--- config.mk ---
export PLATFORM = asap7
export DESIGN_NAME = morse_key_sequencer
export DESIGN_NICKNAME = d
export VERILOG_FILES = /design/src/rtl/morse_key_sequencer.sv
export SDC_FILE = /design/constraint.sdc
export NUM_CORES = 1
export LEC_CHECK = 0
export ABC_AREA = 1
export BUFFER_PORTS_ARGS = -buffer_cell BUFx4_ASAP7_75t_R
export CAP_MARGIN = 10
export CORE_ASPECT_RATIO = 0.7
export CORE_MARGIN = 0.75
export CORE_UTILIZATION = 30
export CORNER = BC
export CTS_CLUSTER_DIAMETER = 20
export DETAILED_ROUTE_END_ITERATION = 6
export PLACE_DENSITY_LB_ADDON = 0.15
export SYNTH_ARGS = -nofsm -noshare
export SYNTH_HDL_FRONTEND = slang
export SYNTH_SLANG_ARGS = --single-unit
--- constraint.sdc ---
# times in ps, capacitances in fF
create_clock -name clk_100Mhz -period 420 [get_ports clk_100Mhz]
set_input_delay 84 -clock clk_100Mhz [delete_from_list [all_inputs] [get_ports clk_100Mhz]]
set_output_delay 84 -clock clk_100Mhz [all_outputs]
set_load 5 [all_outputs]
--- src/rtl/morse_key_sequencer.sv ---
// Morse key front end: sync, debounce, mark/gap timing and
// per-character symbol assembly for the segment decoder.
module morse_key_sequencer #(
  parameter int TICK_DIV       = 100000,
  parameter int DEBOUNCE_TICKS = 5,
  parameter int DASH_TICKS     = 200,
  parameter int CHAR_GAP_TICKS = 300,
  parameter int WORD_GAP_TICKS = 700,
  parameter int CNT_W          = 12
) (
  input  logic       clk_100Mhz,
  input  logic       reset,
  input  logic       key_in,
  output logic       data_valid,
  output logic [2:0] char_index,
  output logic [5:0] char_data,
  output logic       symbol_err,
  output logic       key_active
);

  localparam int PW = (TICK_DIV > 1) ? $clog2(TICK_DIV) : 1;
  localparam int DW = $clog2(DEBOUNCE_TICKS + 1);
  localparam logic [PW-1:0] PRE_MAX = PW'(TICK_DIV - 1);
  localparam logic [DW-1:0] DB_LAST = DW'(DEBOUNCE_TICKS - 1);
  localparam logic [CNT_W-1:0] DASH_C = CNT_W'(DASH_TICKS);
  localparam logic [CNT_W-1:0] CGAP_C = CNT_W'(CHAR_GAP_TICKS);
  localparam logic [CNT_W-1:0] WGAP_C = CNT_W'(WORD_GAP_TICKS);

  typedef enum logic [1:0] {
    S_IDLE,
    S_MARK,
    S_GAP,
    S_WORD
  } state_t;

  logic [1:0]       r_sync;
  logic [PW-1:0]    r_pre;
  logic [DW-1:0]    r_db;
  logic             r_key;
  state_t           r_state;
  state_t           w_state_nx;
  logic [CNT_W-1:0] r_dur;
  logic [CNT_W-1:0] w_dur_nx;
  logic [CNT_W-1:0] w_dur_inc;
  logic [4:0]       r_sr;
  logic [4:0]       w_sr_nx;
  logic [2:0]       r_cnt;
  logic [2:0]       w_cnt_nx;
  logic             r_ovf;
  logic             w_ovf_nx;
  logic             w_emit_chr;
  logic             w_emit_err;
  logic             w_emit_spc;
  logic             w_tick;
  logic             w_key_s;
  logic             w_fire;
  logic             w_press;
  logic             w_release;
  logic             w_sym;
  logic [5:0]       w_mask6;

  assign w_tick  = (r_pre == PRE_MAX);
  assign w_key_s = r_sync[1];
  // Edges are taken from the debounce toggle itself, so they land on a tick
  assign w_fire    = w_tick && (w_key_s != r_key) && (r_db == DB_LAST);
  assign w_press   = w_fire & ~r_key;
  assign w_release = w_fire & r_key;
  assign w_dur_inc = (r_dur == '1) ? r_dur : r_dur + CNT_W'(1);
  assign w_sym     = (w_dur_inc >= DASH_C);
  assign w_mask6   = (6'd1 << r_cnt) - 6'd1;
  assign key_active = r_key;

  always_ff @(posedge clk_100Mhz) begin
    if (reset) begin
      r_sync <= '0;
      r_pre  <= '0;
      r_db   <= '0;
      r_key  <= 1'b0;
    end else begin
      r_sync <= {r_sync[0], key_in};
      r_pre  <= w_tick ? '0 : r_pre + PW'(1);
      if (w_tick) begin
        if (w_key_s == r_key) begin
          r_db <= '0;
        end else if (r_db == DB_LAST) begin
          r_db  <= '0;
          r_key <= ~r_key;
        end else begin
          r_db <= r_db + DW'(1);
        end
      end
    end
  end

  always_ff @(posedge clk_100Mhz) begin
    if (reset) begin
      r_state <= S_IDLE;
      r_dur   <= '0;
      r_sr    <= '0;
      r_cnt   <= '0;
      r_ovf   <= 1'b0;
    end else begin
      r_state <= w_state_nx;
      r_dur   <= w_dur_nx;
      r_sr    <= w_sr_nx;
      r_cnt   <= w_cnt_nx;
      r_ovf   <= w_ovf_nx;
    end
  end

  always_comb begin
    w_state_nx = r_state;
    w_dur_nx   = r_dur;
    w_sr_nx    = r_sr;
    w_cnt_nx   = r_cnt;
    w_ovf_nx   = r_ovf;
    w_emit_chr = 1'b0;
    w_emit_err = 1'b0;
    w_emit_spc = 1'b0;
    unique case (r_state)
      S_IDLE: begin
        if (w_press) begin
          w_state_nx = S_MARK;
          w_dur_nx   = '0;
        end
      end
      S_MARK: begin
        // Release shares its tick, so the final length is the incremented one
        if (w_release) begin
          if (r_cnt < 3'd5) begin
            w_sr_nx  = {r_sr[3:0], w_sym};
            w_cnt_nx = r_cnt + 3'd1;
          end else begin
            w_ovf_nx = 1'b1;
          end
          w_state_nx = S_GAP;
          w_dur_nx   = '0;
        end else if (w_tick) begin
          w_dur_nx = w_dur_inc;
        end
      end
      S_GAP: begin
        if (w_press) begin
          w_state_nx = S_MARK;
          w_dur_nx   = '0;
        end else if (w_tick) begin
          w_dur_nx = w_dur_inc;
          if (w_dur_inc == CGAP_C) begin
            w_emit_err = r_ovf;
            w_emit_chr = ~r_ovf;
            w_sr_nx    = '0;
            w_cnt_nx   = '0;
            w_ovf_nx   = 1'b0;
            w_state_nx = S_WORD;
          end
        end
      end
      S_WORD: begin
        if (w_press) begin
          w_state_nx = S_MARK;
          w_dur_nx   = '0;
        end else if (w_tick) begin
          w_dur_nx = w_dur_inc;
          if (w_dur_inc == WGAP_C) begin
            w_emit_spc = 1'b1;
            w_state_nx = S_IDLE;
          end
        end
      end
      default: w_state_nx = S_IDLE;
    endcase
  end

  always_ff @(posedge clk_100Mhz) begin
    if (reset) begin
      data_valid <= 1'b0;
      symbol_err <= 1'b0;
      char_index <= '0;
      char_data  <= '0;
    end else begin
      data_valid <= w_emit_chr | w_emit_spc;
      symbol_err <= w_emit_err;
      if (w_emit_chr) begin
        char_index <= r_cnt - 3'd1;
        char_data  <= {1'b0, r_sr & w_mask6[4:0]};
      end else if (w_emit_spc) begin
        char_index <= 3'd5;
        char_data  <= '0;
      end
    end
  end

endmodule

==> metrics.csv, run 1 <==
metric,value,unit
Final Hold Viols,0,
Netlist cell types,31,
largest net degree at the start of global routing,17,
clk buf depth,2,
Resized Gates After CTS,0,
Slew @ Worst Pin,134,ps
via count,3520,
CTS tree,built,
mean number of vias per cell,6.37,
ranking of synthesized cells by area,"DFFHQNx1 (30%), NOR2x1 (9.2%), NAND2x1 (9.1%), NAND3x1 (6.4%), INVx1 (5.9%)",
post-route ant nets,0,
WP data arrival,355,ps
top-count cell post-synth,INVx1,
Die Height,12.8,um
Detailed Place HPWL,764,um
Skew-Pair Late Insertion Delay,46,ps
row count,41,
Setup Viol. Count Final,0,
Tot GR Track Use,5.49,%
Post-Synthesis Cells,460,
Max Clk Rate,3160,MHz
DRT iter0 DRCs,53,
CP endpoint kind,flop,
Hold Slack,34.7,ps
n_diodes,0,
status,finished clean,
Hold Crit Endpoint,r_sync[1],
drt wl/cell,1.77,um
die area,226,um2
"Setup Fix Bufs, Post-CTS",0,
crit start category,flop,
CTS buffer count,5,
most frequent cells after synthesis,"INVx1 (74), NOR2x1 (58), NAND2x1 (57), DFFHQNx1 (56), OAI21x1 (26)",
share of synthesized registers carrying an async set or reset,0,%
leakage,36.2,nW
total nets after synthesis,463,
Clock Skew,4.34,ps
post-synthesis register bit count,56,
r2r startpoint,r_dur[0],
pre-CTS setup slack,103,ps
WL final,977,um
RSZ-0062 raised after global routing,false,
Setup CP Type,reg2reg,
vias in the first global route,3223,
IO Pins,15,
gpl congestion,0.541,
Netlist Area Pre-Place,54.9,um2
first-pass iteration count of the detailed router,4,
"CTS clk-pin slew, worst paths",24,ps
DRC errors left,0,
Critical Path Fanout Max,16,
Final nets,473,
Placeable Area,179,um2
fill count,878,
HP Start,r_sync[0],
YS warnings,1,
port bufs,13,
total of max-cap violations,0,
Initial Util,30.7,%
grt ovf,0,
r2r setup slk,103,ps
CP required,458,ps
minimum clock period,317,ps
WL M4,54,um
sequential area share after synthesis,29.8,%
first-pass GRT wire length,1.59,mm
post-route worst setup slack,103,ps
fraction of layout cells with a size suffix above 1,18.9,%
M2 Wirelength,506,um
Mapped Avg Cell Area,0.119,um2
Peak VDD IR,1510,uV
top_reg_cell synth,DFFHQNx1,
Post-Layout Cell Count,553,
pwr dens,5480,nW/um2
CTS root buf,BUFx4,
Synth area leader,DFFHQNx1,
Slew headroom,58.0,%
count of final max-slew check failures,0,
H-tree levels,2,
Area Growth Syn to Fin,6.77,%
hold-fix buffers at CTS,0,
Final period util,75.4,%
placed cells,545,
CTS sink cnt,56,
hold path depth,1,
DR WL M3,407,um
worst r2r dst,r_sr[0],
worst hold path class,reg2reg,
Sum Neg Setup Slack,0,ps
Die Wd,17.7,um
final instance area,58.6,um2
post-synth top area share,29.8,%
cells on worst reg2reg path,11,
placed cell area,57.8,um2
-- cells by family (layout without fill, tap and decap cells) --
kind of cell / Yosys count / after routing / synth area share, %
other cells: 1 / 1 / 0.0797
simple gates: 228 / 228 / 44.2
compound gates: 84 / 84 / 16.9
flops: 56 / 56 / 29.8
xor+xnor: 5 / 5 / 1.46
buf+inv: 86 / 97 / 7.60
-- worst max path at each step --
stage               startpoint       end  slack, ps  cells past startpoint
floorplan             r_dur[0]   r_sr[2]        139                     12
global placement      r_dur[0]   r_sr[1]        107                     11
detailed placement    r_dur[0]   r_sr[0]        103                     11
CTS                   r_dur[0]   r_sr[0]        105                     11
global route          r_dur[0]  r_cnt[0]         87                     11
finish                r_dur[0]   r_sr[0]        103                     11
-- cell type report --
class | instances | area, um2 | share of cell area, %
flip-flops and latches | 56 | 16.3 | 27.9
clock inverters | 1 | 0.0729 | 0.124
clock buffers | 7 | 0.744 | 1.27
inverters | 76 | 3.35 | 5.72
repair buffers | 13 | 1.33 | 2.26
tie cells | 1 | 0.0437 | 0.0746
multi-input cells | 317 | 34.3 | 58.6
well taps | 82 | 2.39 | 4.08
-- registers in the layout, indices dropped and copies added, names as in the netlist --
register / cells
symbol_err: 1
r_db: 3
char_index: 3
r_sync: 2
r_cnt: 3
key_active: 1
r_sr: 5
data_valid: 1
r_state: 2
r_pre: 17
r_ovf: 1
char_data: 5
r_dur: 12
-- stage by stage --
stage	power [mW]	utilization, %
finish	0.321	32.8
global route	0.331	32.8
CTS	0.323	32.8
detailed placement	0.220	32.3
global placement	0.220	32.3
floorplan	0.219	-
-- routing by layer --
metal  part of all wire [%]  vias to the layer above  global-route usage [%]
M2                       52                     1920                    15.3
M1                        -                     1484                       -
M6                        0                        0                       0
M5                     0.82                        0                   0.785
M7                        0                        -                       0
M4                      5.5                       14                    1.64
M3                       42                      102                    9.25
-- where the power goes --
group | switching (mW) | internal, mW
clock network | 0.0677 | 0.0417
logic | 0.00724 | 0.00302
registers | 0.000967 | 0.201
total | 0.0759 | 0.245
-- worst max-delay path, cell delays in order (launching register included) --
cell	delay (ps)
DFFHQNx1	55
NOR2x2	21
NAND2x2	26
NOR2x2	26
NAND2x2	28
NAND2x1	18
NAND2x2	18
NOR2x2	11
NAND3x2	17
AOI21x1	41
AND2x2	34
NOR2x2	7
-- cells in the final DEF (no fill, tap or decap), drive strengths merged, types with 17 or more instances in the layout --
| cell type | Yosys | routed |
|---|---|---|
| INV | 76 | 77 |
| NOR2 | 73 | 73 |
| NAND2 | 63 | 63 |
| DFFHQN | 56 | 56 |
| OAI21 | 26 | 26 |
| AOI21 | 25 | 25 |
| NAND3 | 25 | 25 |
| AND3 | 24 | 24 |
| AND2 | 20 | 20 |
| BUF | 10 | 20 |
| AO21 | 17 | 17 |
Power figures use the tool's default switching activity.
==> run 2: changes to the inputs <==
==> constraint.sdc (replaced) <==
# times in ps, capacitances in fF
create_clock -name clk_100Mhz -period 290 [get_ports clk_100Mhz]
set_input_delay 58 -clock clk_100Mhz [delete_from_list [all_inputs] [get_ports clk_100Mhz]]
set_output_delay 58 -clock clk_100Mhz [all_outputs]
set_load 5 [all_outputs]
==> run 2 against run 1 <==
  * Via count rose by 2.1%
  * First-iteration DRC count fell by 34%
  * Highest routed layer unchanged
  * Total power rose by 45%
  * Sequential cell count did not move
  * Die area did not move
==> metrics.csv, run 2 (synthesized netlist as in run 1, its figures left out) <==
metric,value,unit
fraction of layout cells with a size suffix above 1,22.4,%
status,finished clean,
H-tree levels,2,
CTS sink cnt,56,
Area Growth Syn to Fin,10.1,%
Placeable Area,179,um2
RSZ-0062 raised after global routing,false,
Skew-Pair Late Insertion Delay,46,ps
CTS root buf,BUFx4,
largest net degree at the start of global routing,17,
"CTS clk-pin slew, worst paths",24,ps
Setup Viol. Count Final,0,
Sum Neg Setup Slack,0,ps
grt ovf,0,
WL final,974,um
cells on worst reg2reg path,12,
row count,41,
crit start category,flop,
leakage,39.0,nW
M2 Wirelength,497,um
Slew headroom,74.0,%
pwr dens,7730,nW/um2
Final nets,494,
Die Wd,17.7,um
Top Layer Used,M5,
port bufs,13,
Peak VDD IR,2510,uV
gpl congestion,0.547,
drt wl/cell,1.70,um
Final period util,96.5,%
DRC errors left,0,
via count,3593,
biggest regs,"r_pre (17), r_dur (12)",
r2r setup slk,10,ps
HP Start,key_in,
Initial Util,30.7,%
fill count,857,
"commonest non-fill, non-tap cells in the layout","INVx1 (74), NOR2x1 (58), NAND2x1 (57)",
Setup CP Type,reg2reg,
worst hold path class,in2reg,
die area,226,um2
IO Pins,15,
"Setup Fix Bufs, Post-CTS",0,
"slowest stage cell, crit path",DFFHQNx1,
multi-input logic area,34.3,um2
Hold Slack,26.7,ps
"commonest non-fill, non-tap cell in the layout",INVx1,
CP endpoint kind,flop,
CP required,328,ps
CP peak stage delay,50,ps
hold path depth,2,
Final Hold Viols,0,
DR WL M3,420,um
clk buf depth,2,
vias in the first global route,3324,
Slew @ Worst Pin,83.3,ps
first-pass GRT wire length,1.58,mm
max reg flops,17,
Max Clk Rate,3570,MHz
total power,0.467,mW
Tot GR Track Use,5.49,%
Hold Crit Endpoint,r_sync[0],
CTS tree,built,
mean number of vias per cell,6.26,
post-route ant nets,0,
DRT iter0 DRCs,35,
"Most flops, register",r_pre,
CTS buffer count,5,
first-pass iteration count of the detailed router,4,
hold-fix buffers at CTS,0,
Clock Skew,3.55,ps
WL M4,47,um
register area,16.3,um2
minimum clock period,280,ps
Die Height,12.8,um
worst r2r dst,r_sr[1],
n_diodes,0,
count of final max-slew check failures,0,
Detailed Place HPWL,774,um
WP data arrival,318,ps
r2r startpoint,r_dur[5],
Critical Path Fanout Max,16,
Resized Gates After CTS,0,
total of max-cap violations,0,
"Critical Path, Cell by Cell","NOR2x1, NAND2x2, NOR2x2, NAND2x2, NAND2x1, NAND2x2, NOR2x2, NAND3x2, AOI21x1, BUFx3, AND2x2, NOR2x2",
## run 2: cell types whose count changed in the layout (fill, tap and decap cells not counted)
cell   previous run  this run
BUFx3             0        21
## run 2: worst max-delay path by stage
stage / end / from / depth (start not counted)
after floorplan: r_sr[2] / r_dur[0] / 12
after global placement: r_cnt[2] / r_dur[3] / 12
after detailed placement: r_sr[1] / r_dur[3] / 12
after CTS: r_sr[0] / r_dur[3] / 12
after global routing: r_sr[0] / r_dur[5] / 12
final: r_sr[1] / r_dur[5] / 12
## run 2: per-layer routing
metal	GRT usage, %	vias to the layer above
M7	0	-
M6	0	0
M5	0.858	0
M4	1.32	10
M3	9.75	97
M2	14.9	1960
M1	-	1526
## run 2: power breakdown
| part | internal, mW | switching (mW) | leakage, nW |
|---|---|---|---|
| Sequential | 0.290 | 0.00141 | 9.22 |
| Clock | 0.0604 | 0.0992 | 0.603 |
| Combinational | 0.00494 | 0.0107 | 29.2 |
## run 2: critical path: cells and delay by family (launching register included)
kind                   cells  cell delay (ps)
buffers and inverters      1               25
AND/OR/NAND/NOR           10              180
AO/OA/AOI/OAI              1                9
flip-flops                 1               50
## run 2: area by class of cell
type	count	area share, %
Multi-Input combinational cell	317	56.8
Clock buffer	7	1.23
Tap cell	82	3.96
Timing Repair Buffer	34	5.24
Tie cell	1	0.0724
Inverter	76	5.55
Clock inverter	1	0.121
Sequential cell	56	27.0
## run 2: per-stage QoR
stage	setup slack (ps)	utilization [%]	cell area, um2	std cells
after floorplan	9.19	-	54.9	460
after global placement	13.7	33.3	59.5	565
after detailed placement	11.3	33.3	59.5	565
after CTS	13.4	33.8	60.3	573
after global routing	0.361	33.8	60.4	574
final	10.2	33.8	60.4	574
==> run 3: changes to the inputs <==
--- a/config.mk
+++ b/config.mk
@@ -14,6 +14,7 @@
 export CORNER = BC
 export CTS_CLUSTER_DIAMETER = 20
 export DETAILED_ROUTE_END_ITERATION = 6
+export GPL_TIMING_DRIVEN = 0
 export PLACE_DENSITY_LB_ADDON = 0.15
 export SYNTH_ARGS = -nofsm -noshare
 export SYNTH_HDL_FRONTEND = slang
==> run 3 against run 2 <==
  * Via count is 1.4% higher
  * Cell count rose by 1.0%
  * Fmax up 1.3%
  * Sequential cell count is the same
  * Routed wire length is 4.3% higher
  * Critical path depth stayed put
  * Sequential share of layout area is 0.25 points lower
  * First-iteration DRC count is 8.6% higher
  * Critical endpoint is now r_sr[3]
  * Global-route usage is 0.32 points higher
  * Critical path type unchanged
  * Clock-buffer cell count unchanged
  * Worst hold slack better by 0.53 ps
  * Die area unchanged
==> metrics.csv, run 3 (synthesized netlist as in run 1, its figures left out) <==
metric,value,unit
status,finished clean,
worst hold path class,in2reg,
largest net degree at the start of global routing,17,
worst r2r dst,r_sr[3],
gpl congestion,0.519,
final instance area,61.2,um2
Slew @ Worst Pin,62.8,ps
"commonest non-fill, non-tap cell in the layout",INVx1,
Final Hold Viols,0,
"commonest non-fill, non-tap cells in the layout","INVx1 (72), NOR2x1 (57), NAND2x1 (56)",
Final period util,95.2,%
Initial Util,30.7,%
CP endpoint kind,flop,
IO Pins,15,
H-tree levels,2,
drt wl/cell,1.75,um
Critical Path Fanout Max,10,
hold path depth,2,
r2r startpoint,r_dur[4],
HP Start,key_in,
Sum Neg Setup Slack,0,ps
Clock Skew,3.61,ps
Area Growth Syn to Fin,11.6,%
crit start category,flop,
CTS sink cnt,56,
CTS root buf,BUFx4,
Tot GR Track Use,5.81,%
clk buf depth,2,
Placeable Area,179,um2
biggest regs,"r_pre (17), r_dur (12)",
n_diodes,0,
Final nets,500,
Hold Crit Endpoint,r_sync[0],
post-route ant nets,0,
"Most flops, register",r_pre,
pwr dens,7840,nW/um2
grt ovf,0,
Max Clk Rate,3620,MHz
port bufs,12,
hold-fix buffers at CTS,0,
DRT iter0 DRCs,38,
Setup CP Type,reg2reg,
count of final max-slew check failures,0,
cells on worst reg2reg path,12,
Setup Viol. Count Final,0,
mean number of vias per cell,6.28,
Peak VDD IR,2510,uV
row count,41,
WP data arrival,315,ps
max reg flops,17,
die area,226,um2
vias in the first global route,3346,
total of max-cap violations,0,
WL final,1.02,mm
Die Height,12.8,um
Skew-Pair Late Insertion Delay,47,ps
fin util,34.3,%
via count,3642,
placed cell area,58.5,um2
CP required,329,ps
fraction of layout cells with a size suffix above 1,24.9,%
CTS tree,built,
"CTS clk-pin slew, worst paths",23,ps
CTS buffer count,5,
leakage,40.0,nW
Detailed Place HPWL,795,um
Die Wd,17.7,um
minimum clock period,276,ps
Slew headroom,80.4,%
DRC errors left,0,
r2r setup slk,14,ps
first-pass GRT wire length,1.67,mm
first-pass iteration count of the detailed router,4,
==> run 3: cell types whose count changed in the layout (fill, tap and decap cells not counted), sizes merged <==
cell / previous run / this run
BUF: 41 / 47
==> run 3: through the flow <==
step	cells	setup WS, ps	hold WS, ps	power, mW
4_1_cts	566	5.26	25.2	0.484
2_1_floorplan	460	9.19	32.8	0.317
3_3_place_gp	554	-20.4	34.1	0.320
5_1_grt	580	-0.464	23.9	0.494
6_report	580	13.8	27.2	0.480
3_5_place_dp	554	-19.0	33.8	0.320
==> run 3: where the power goes <==
part	switching, mW	total [mW]	internal [mW]
Combinational	0.0111	0.0163	0.00518
Clock	0.100	0.172	0.0715
Sequential	0.00138	0.292	0.290
Total	0.113	0.480	0.367
==> run 3: metal layers <==
metal | share of wire [%] | wire (um) | vias up | track usage (%)
M4 | 5.0 | 51 | 13 | 1.50
M6 | 0 | 0 | 0 | 0
M2 | 52 | 524 | 1997 | 15.8
M5 | 1.2 | 12 | 0 | 1.11
M7 | 0 | 0 | - | 0
M1 | - | - | 1538 | -
M3 | 42 | 428 | 94 | 10.1
==> run 3: final cells by class <==
class                      count  area (um2)
timing repair buffer          30        2.86
multi-input combinational    317        34.5
tap                           82        2.39
sequential                    56        16.4
tie                            1      0.0437
inverter                      76        3.38
clock inverter                 1      0.0729
fill                         884         118
buffer                        10       0.816
clock buffer                   7       0.816
==> run 3: worst max path at each step <==
stage                  start  cells after the start  slack, ps  endpoint
floorplan           r_dur[0]                     12          9   r_sr[2]
global placement    r_dur[0]                     12        -20   r_sr[3]
detailed placement  r_dur[0]                     12        -19   r_sr[3]
CTS                 r_pre[0]                     11          5   r_sr[3]
global route        r_dur[0]                     12       -0.5   r_sr[2]
finish              r_dur[4]                     12         14   r_sr[3]
==> run 3: critical path, stage by stage, from the launching register on <==
cell and delay [ps]:
DFFHQNx2 54, NOR2x2 18, NAND2x2 20, NOR2x2 17
NAND2x2 22, NAND2x1 16, NAND2x2 18, NOR2x2 11
NAND3x2 17, AOI21x1 21, BUFx6f 25, AND2x4 17
NOR2x2 6
==> run 3: repair_timing <==
action | 4_1_cts | 5_1_grt
setup buffers | 4 | 14
pin swaps | 2 | 3
endpoints found under the setup margin | 11 | 16
hold endpoints to repair | 0 | 0
resized for setup | 4 | 4
